<file path="src/rtl/filter_mode_ctrl_pkg.sv">
`default_nettype none
// ============================================================================
// filter_mode_ctrl_pkg : shared filter mode codes, FSM states, step helpers
// Rev 1.0
// ============================================================================
package filter_mode_ctrl_pkg;

    localparam logic [2:0] COLOR_INIT  = 3'd0;
    localparam logic [2:0] COLOR_BLACK = 3'd1;
    localparam logic [2:0] COLOR_WHITE = 3'd2;
    localparam logic [2:0] COLOR_RED   = 3'd3;
    localparam logic [2:0] COLOR_GREEN = 3'd4;
    localparam logic [2:0] COLOR_BLUE  = 3'd5;

    typedef enum logic [0:0] {
        ST_IDLE    = 1'b0,
        ST_PENDING = 1'b1
    } mode_state_t;

    // Successors are spelled out per code so the cycle order never depends on numbering.
    function automatic logic [2:0] color_next(input logic [2:0] c);
        case (c)
            COLOR_INIT:  return COLOR_BLACK;
            COLOR_BLACK: return COLOR_WHITE;
            COLOR_WHITE: return COLOR_RED;
            COLOR_RED:   return COLOR_GREEN;
            COLOR_GREEN: return COLOR_BLUE;
            default:     return COLOR_INIT;
        endcase
    endfunction

    function automatic logic [2:0] color_prev(input logic [2:0] c);
        case (c)
            COLOR_BLACK: return COLOR_INIT;
            COLOR_WHITE: return COLOR_BLACK;
            COLOR_RED:   return COLOR_WHITE;
            COLOR_GREEN: return COLOR_RED;
            COLOR_BLUE:  return COLOR_GREEN;
            default:     return COLOR_BLUE;
        endcase
    endfunction

endpackage
`default_nettype wire

</file>
<file path="src/rtl/filter_mode_ctrl_btn_debounce.sv">
`default_nettype none
// ============================================================================
// btn_debounce : two-flop synchronizer, level debouncer, rising-edge pulse
// Rev 1.0
// ============================================================================
module btn_debounce #(
    parameter int DEBOUNCE_CYCLES = 250000
) (
    input  logic clk,
    input  logic rst_n,
    input  logic i_btn,
    output logic o_pulse
);

    localparam int CNT_W = (DEBOUNCE_CYCLES > 1) ? $clog2(DEBOUNCE_CYCLES) : 1;
    localparam logic [CNT_W-1:0] CNT_LAST = CNT_W'(DEBOUNCE_CYCLES - 1);

    logic [1:0]       r_sync;
    logic [CNT_W-1:0] r_cnt;
    logic             r_level;
    logic             r_pulse;

    always_ff @(posedge clk or negedge rst_n) begin
        if (!rst_n) begin
            r_sync  <= 2'b00;
            r_cnt   <= '0;
            r_level <= 1'b0;
            r_pulse <= 1'b0;
        end else begin
            r_sync  <= {r_sync[0], i_btn};
            r_pulse <= 1'b0;
            // Count consecutive samples that disagree with the accepted level.
            if (r_sync[1] != r_level) begin
                if (r_cnt == CNT_LAST) begin
                    r_cnt   <= '0;
                    r_level <= r_sync[1];
                    r_pulse <= r_sync[1];
                end else begin
                    r_cnt <= r_cnt + 1'b1;
                end
            end else begin
                r_cnt <= '0;
            end
        end
    end

    assign o_pulse = r_pulse;

endmodule
`default_nettype wire

</file>
<file path="src/rtl/filter_mode_ctrl.sv">
`default_nettype none
// ============================================================================
// filter_mode_ctrl : button/auto driven filter mode select, frame-aligned apply
// Rev 1.0
// ============================================================================
module filter_mode_ctrl
    import filter_mode_ctrl_pkg::*;
#(
    parameter int DEBOUNCE_CYCLES = 250000,
    parameter int AUTO_FRAMES     = 120
) (
    input  logic       vga_clk,
    input  logic       rst_n,
    input  logic       btn_next,
    input  logic       btn_prev,
    input  logic       btn_bypass,
    input  logic       auto_en,
    input  logic       frame_start,
    output logic       process_en,
    output logic [2:0] color_type,
    output logic       mode_pending
);

    localparam logic [7:0] AUTO_LAST = 8'(AUTO_FRAMES - 1);

    logic w_next_pls;
    logic w_prev_pls;
    logic w_byp_pls;
    logic w_any_press;
    logic w_step_fwd;
    logic w_step_bwd;
    logic [2:0] w_pend_type_nxt;
    logic       w_pend_en_nxt;
    logic [2:0] w_app_type_nxt;
    logic       w_app_en_nxt;
    logic       w_differs;

    logic [7:0]  r_frame_cnt;
    logic        r_auto_step;
    mode_state_t r_state;
    logic        r_pending_en;
    logic [2:0]  r_pending_type;
    logic        r_process_en;
    logic [2:0]  r_color_type;
    logic        r_mode_pending;

    btn_debounce #(.DEBOUNCE_CYCLES(DEBOUNCE_CYCLES)) u_db_next (
        .clk(vga_clk), .rst_n(rst_n), .i_btn(btn_next), .o_pulse(w_next_pls)
    );
    btn_debounce #(.DEBOUNCE_CYCLES(DEBOUNCE_CYCLES)) u_db_prev (
        .clk(vga_clk), .rst_n(rst_n), .i_btn(btn_prev), .o_pulse(w_prev_pls)
    );
    btn_debounce #(.DEBOUNCE_CYCLES(DEBOUNCE_CYCLES)) u_db_bypass (
        .clk(vga_clk), .rst_n(rst_n), .i_btn(btn_bypass), .o_pulse(w_byp_pls)
    );

    assign w_any_press = w_next_pls | w_prev_pls | w_byp_pls;

    // Auto-cycle frame counter; the step it issues lands one cycle after frame_start.
    always_ff @(posedge vga_clk or negedge rst_n) begin
        if (!rst_n) begin
            r_frame_cnt <= 8'd0;
            r_auto_step <= 1'b0;
        end else begin
            r_auto_step <= 1'b0;
            if (!auto_en || w_any_press) begin
                r_frame_cnt <= 8'd0;
            end else if (frame_start) begin
                if (r_frame_cnt == AUTO_LAST) begin
                    r_frame_cnt <= 8'd0;
                    r_auto_step <= 1'b1;
                end else begin
                    r_frame_cnt <= r_frame_cnt + 8'd1;
                end
            end
        end
    end

    always_comb begin
        // A user press on either button drops a coincident auto step.
        w_step_fwd = (w_next_pls & ~w_prev_pls)
                   | (r_auto_step & ~w_next_pls & ~w_prev_pls);
        w_step_bwd = w_prev_pls & ~w_next_pls;

        w_pend_type_nxt = r_pending_type;
        if (w_step_fwd) begin
            w_pend_type_nxt = color_next(r_pending_type);
        end else if (w_step_bwd) begin
            w_pend_type_nxt = color_prev(r_pending_type);
        end
        w_pend_en_nxt = r_pending_en ^ w_byp_pls;

        w_app_type_nxt = frame_start ? r_pending_type : r_color_type;
        w_app_en_nxt   = frame_start ? r_pending_en   : r_process_en;

        w_differs = (w_pend_type_nxt != w_app_type_nxt) || (w_pend_en_nxt != w_app_en_nxt);
    end

    always_ff @(posedge vga_clk or negedge rst_n) begin
        if (!rst_n) begin
            r_state        <= ST_IDLE;
            r_pending_en   <= 1'b0;
            r_pending_type <= COLOR_INIT;
            r_process_en   <= 1'b0;
            r_color_type   <= COLOR_INIT;
            r_mode_pending <= 1'b0;
        end else begin
            r_pending_en   <= w_pend_en_nxt;
            r_pending_type <= w_pend_type_nxt;
            r_process_en   <= w_app_en_nxt;
            r_color_type   <= w_app_type_nxt;
            case (r_state)
                ST_IDLE: begin
                    if (w_differs) begin
                        r_state        <= ST_PENDING;
                        r_mode_pending <= 1'b1;
                    end
                end
                ST_PENDING: begin
                    if (!w_differs) begin
                        r_state        <= ST_IDLE;
                        r_mode_pending <= 1'b0;
                    end
                end
                default: begin
                    r_state        <= ST_IDLE;
                    r_mode_pending <= 1'b0;
                end
            endcase
        end
    end

    assign process_en   = r_process_en;
    assign color_type   = r_color_type;
    assign mode_pending = r_mode_pending;

endmodule
`default_nettype wire

</file>
<file path="config.mk">
export PLATFORM = ihp-sg13g2
export DESIGN_NAME = filter_mode_ctrl
export DESIGN_NICKNAME = d
export VERILOG_FILES = /design/src/rtl/filter_mode_ctrl_pkg.sv /design/src/rtl/filter_mode_ctrl_btn_debounce.sv /design/src/rtl/filter_mode_ctrl.sv
export SDC_FILE = /design/constraint.sdc
export NUM_CORES = 1
export LEC_CHECK = 0
export ABC_AREA = 1
export BUFFER_PORTS_ARGS = -buffer_cell sg13g2_buf_2
export CAP_MARGIN = 10
export CORE_UTILIZATION = 54
export CTS_CLUSTER_SIZE = 6
export DETAILED_ROUTE_END_ITERATION = 8
export GPL_TIMING_DRIVEN = 0
export HOLD_SLACK_MARGIN = 0.05
export PLACE_DENSITY = 0.8
export RECOVER_POWER = 50
export SLEW_MARGIN = 20
export SYNTH_ARGS = -nofsm -noshare
export SYNTH_HDL_FRONTEND = slang
export SYNTH_SLANG_ARGS = --single-unit
</file>
<file path="constraint.sdc">
create_clock -name vga_clk -period 1.4 [get_ports vga_clk]
set_input_delay 0.07 -clock vga_clk [delete_from_list [all_inputs] [get_ports vga_clk]]
set_output_delay 0.07 -clock vga_clk [all_outputs]
set_load 0.01 [all_outputs]
</file>
==> impl_metrics.ini <==
[timing]
tightest_slew_ps = 235.7
max_freq_mhz = 684.1
rsz0062_at_grt = true
min_period_ps = 1462
skew_ps = 12.08
setup_violations = 12
maxSlewViolCount = 0
finalHoldViolCount = 0
drv_fanout = 1
holdWs_ps = 149.6
fin_ws_ps = -61.70
maxSlewHeadroom = 0.9060
finalCritPeriodShare = 1.044

[yosys]
ys_seq_area_frac = 0.5939
synthFlopType = dfrbpq_1
syn_area_per_cell_sq_um = 16.54
synthTopCellsByArea = dfrbpq_1 (59%), nor2_1 (8.3%), nor3_1 (6.2%)
yosys.area.top_type = dfrbpq_1
ys_warn_count = 1
syn_nets = 431
synth_cells = 424
synth_cell_types = 26
mappedNetlistArea_sq_um = 7011
synth_top_area_share = 0.5939
synth_seq_cells = 85

[setup_path]
slowest_delay_ps = 200
crit_path_max_fanout = 5
cpMaxStageDelayCell = dfrbpq_1
arrival_ps = 1670
worstPathRequired_ps = 1610
critPathTopFamily = simple AND/OR/NAND/NOR gates
critical_path_class = reg2reg
cp_common_cell = nor3_2
end_kind = flip-flop
path_buf_inv = 3
critPathLaunchType = flip-flop
cp_cell_sequence = inv_2, nor3_2, nand4_1, buf_1, nor3_2, nand4_1, nor3_2, buf_1, nand3_1, nand2_1, a21oi_1

[floorplan]
ios = 12
dieArea_sq_um = 22180
fp.coreArea_sq_um = 12420
start_util = 0.5646
taps = 0
num_rows = 29
die_x_um = 148.9
die_y_um = 148.9

[clock_tree]
cts_sinks = 85
cts_buffers = 17
clock_latency_ps = 330
cts_tree = built
htree_num_levels = 4
clk_pin_slew_worst_paths_ps = 30
clk_path_buf_depth = 2
root_buffer = buf_4

[cells_and_area]
final_cell_mix = buf_1 (84), dfrbpq_1 (77), nor2_1 (71)
finalNetCount = 553
drive_above_1_share = 0.1748
syn_to_final_growth_pct = 20.11
final_area_sq_um = 8421
n_antenna_cell = 0
final_common_cell = buf_1
fill_cells = 559

[drt]
avgViaCountPerCell = 5.840
drc = 0
dr_wl_metal3_mm = 4.244
drt_wl_total_mm = 11.29
vias = 3241
ant_nets = 0
wl_metal2_mm = 6.582
detailedRoute.firstPassIterationCount = 4
drt_iter0_markers = 249
wl_metal4_um = 459
wire_per_inst_um = 20.34

[placement]
pre_cts_ws_ps = -275.0
placed_area_sq_um = 7241
io_buffers = 11
dp_hpwl_mm = 7.429
place.gp.congestion = 0.4644

[run]
cap_violations = 0

[power_and_ir_drop]
ir_worst_vdd_mv = 8.220
powerDensity_nw_per_um2 = 591.6
cellLeakagePower_nw = 303.0

[worst_hold_path]
hold_class = in2async

[global_routing]
grt_max_degree = 17
grt_pass1_wl_mm = 19.20
grt_pass1_vias = 3254
grt_util_metal2 = 0.2139
overflow = 0
grt_use_metal3 = 0.09684
use_metal4 = 0.004153
antenna_found_initial = 0
track_usage = 0.07514
grt_busiest_layer = Metal2

[status]
status = complete, but fails checks
violations = max-fanout violations, negative setup slack
where the power goes:
| group | switching (mW) | total [mW] | internal, mW |
|---|---|---|---|
| clock network | 0.612 | 1.50 | 0.884 |
| logic | 0.0911 | 0.143 | 0.0515 |
| registers | 0.0172 | 3.34 | 3.33 |
layout make-up:
class                   count  area (sq um)  share of cell area
repair buffers            103         836.4             0.09933
multi-input cells         265          2511              0.2982
clock inverters            11         59.88            0.007111
inverters                  70         413.7             0.04913
plain buffers               4         29.03            0.003448
flip-flops and latches     85          4179              0.4962
clock buffers              17         391.9             0.04654
cell families (layout without fill, tap and decap cells):
logic type,count (synthesis),count (layout),synth area share
multiplexers,1,1,0.002588
flip-flops,85,85,0.5939
XOR/XNOR,8,8,0.01656
AND/OR/NAND/NOR,226,226,0.2855
AO/OA/AOI/OAI,30,30,0.04037
buffers and inverters,74,205,0.06108
synth_stat cells (2+ instances only):
library cell	number
inv_1	66
xnor2_1	2
and3_1	3
nor2_2	2
xor2_1	6
nor3_2	11
nand3_1	7
inv_2	3
nor2_1	80
nand4_1	12
nor4_1	10
dfrbpq_1	85
buf_1	4
nor2b_2	2
and2_1	3
nand2b_1	6
nor3_1	48
nand2_1	32
a21oi_1	18
o21ai_1	10
a21oi_2	2
nand2_2	5
nor2b_1	4
final timing paths:
check / from / to / slack (ps) / cells past startpoint
max: u_db_prev.r_cnt[2]$_DFF_PN0_ / u_db_prev.r_cnt[17]$_DFF_PN0_ / -60 / 11
min: rst_n / r_frame_cnt[7]$_DFFE_PN0P_ / 150 / 2
max reg2reg: u_db_prev.r_cnt[2]$_DFF_PN0_ / u_db_prev.r_cnt[17]$_DFF_PN0_ / -60 / 11
min reg2reg: u_db_prev.r_sync[0]$_DFF_PN0_ / u_db_prev.r_sync[1]$_DFF_PN0_ / 190 / 0
max in group asynchronous: rst_n / mode_pending$_DFFE_PN0P_ / 690 / 4
min in group vga_clk: u_db_prev.r_sync[0]$_DFF_PN0_ / u_db_prev.r_sync[1]$_DFF_PN0_ / 190 / 0
metal layers:
metal / vias to the layer above / share of wire
Metal1: 1701 / -
Metal2: 1467 / 0.58
Metal3: 73 / 0.38
Metal4: 0 / 0.041
Metal5: - / 0
flip-flops by register name, indices dropped and copies added (netlist names), 2 cells and up:
signal,cells
color_type,3
r_pending_type,3
r_frame_cnt,8
u_db_bypass.r_cnt,18
u_db_next.r_sync,2
u_db_prev.r_sync,2
u_db_prev.r_cnt,18
u_db_next.r_cnt,18
u_db_bypass.r_sync,2
timing repair:
action	4_1_cts	5_1_grt
resized for setup	17	28
hold buffers	5	0
setup buffers	74	23
pin swaps	24	34
hold endpoints to repair	10	0
setup endpoints to repair	15	39
per-stage QoR:
step                std cells  utilization  power [mW]  TNS, ps
floorplan                 424            -       3.425   -39.92
global placement          435       0.5726       3.485    -1658
detailed placement        453       0.5831       3.499    -2536
CTS                       559       0.6730       5.010   -718.8
global route              555       0.6781       5.128    -2534
finish                    555       0.6781       4.982   -387.4
Note: power is estimated with default switching activity, not from simulation.
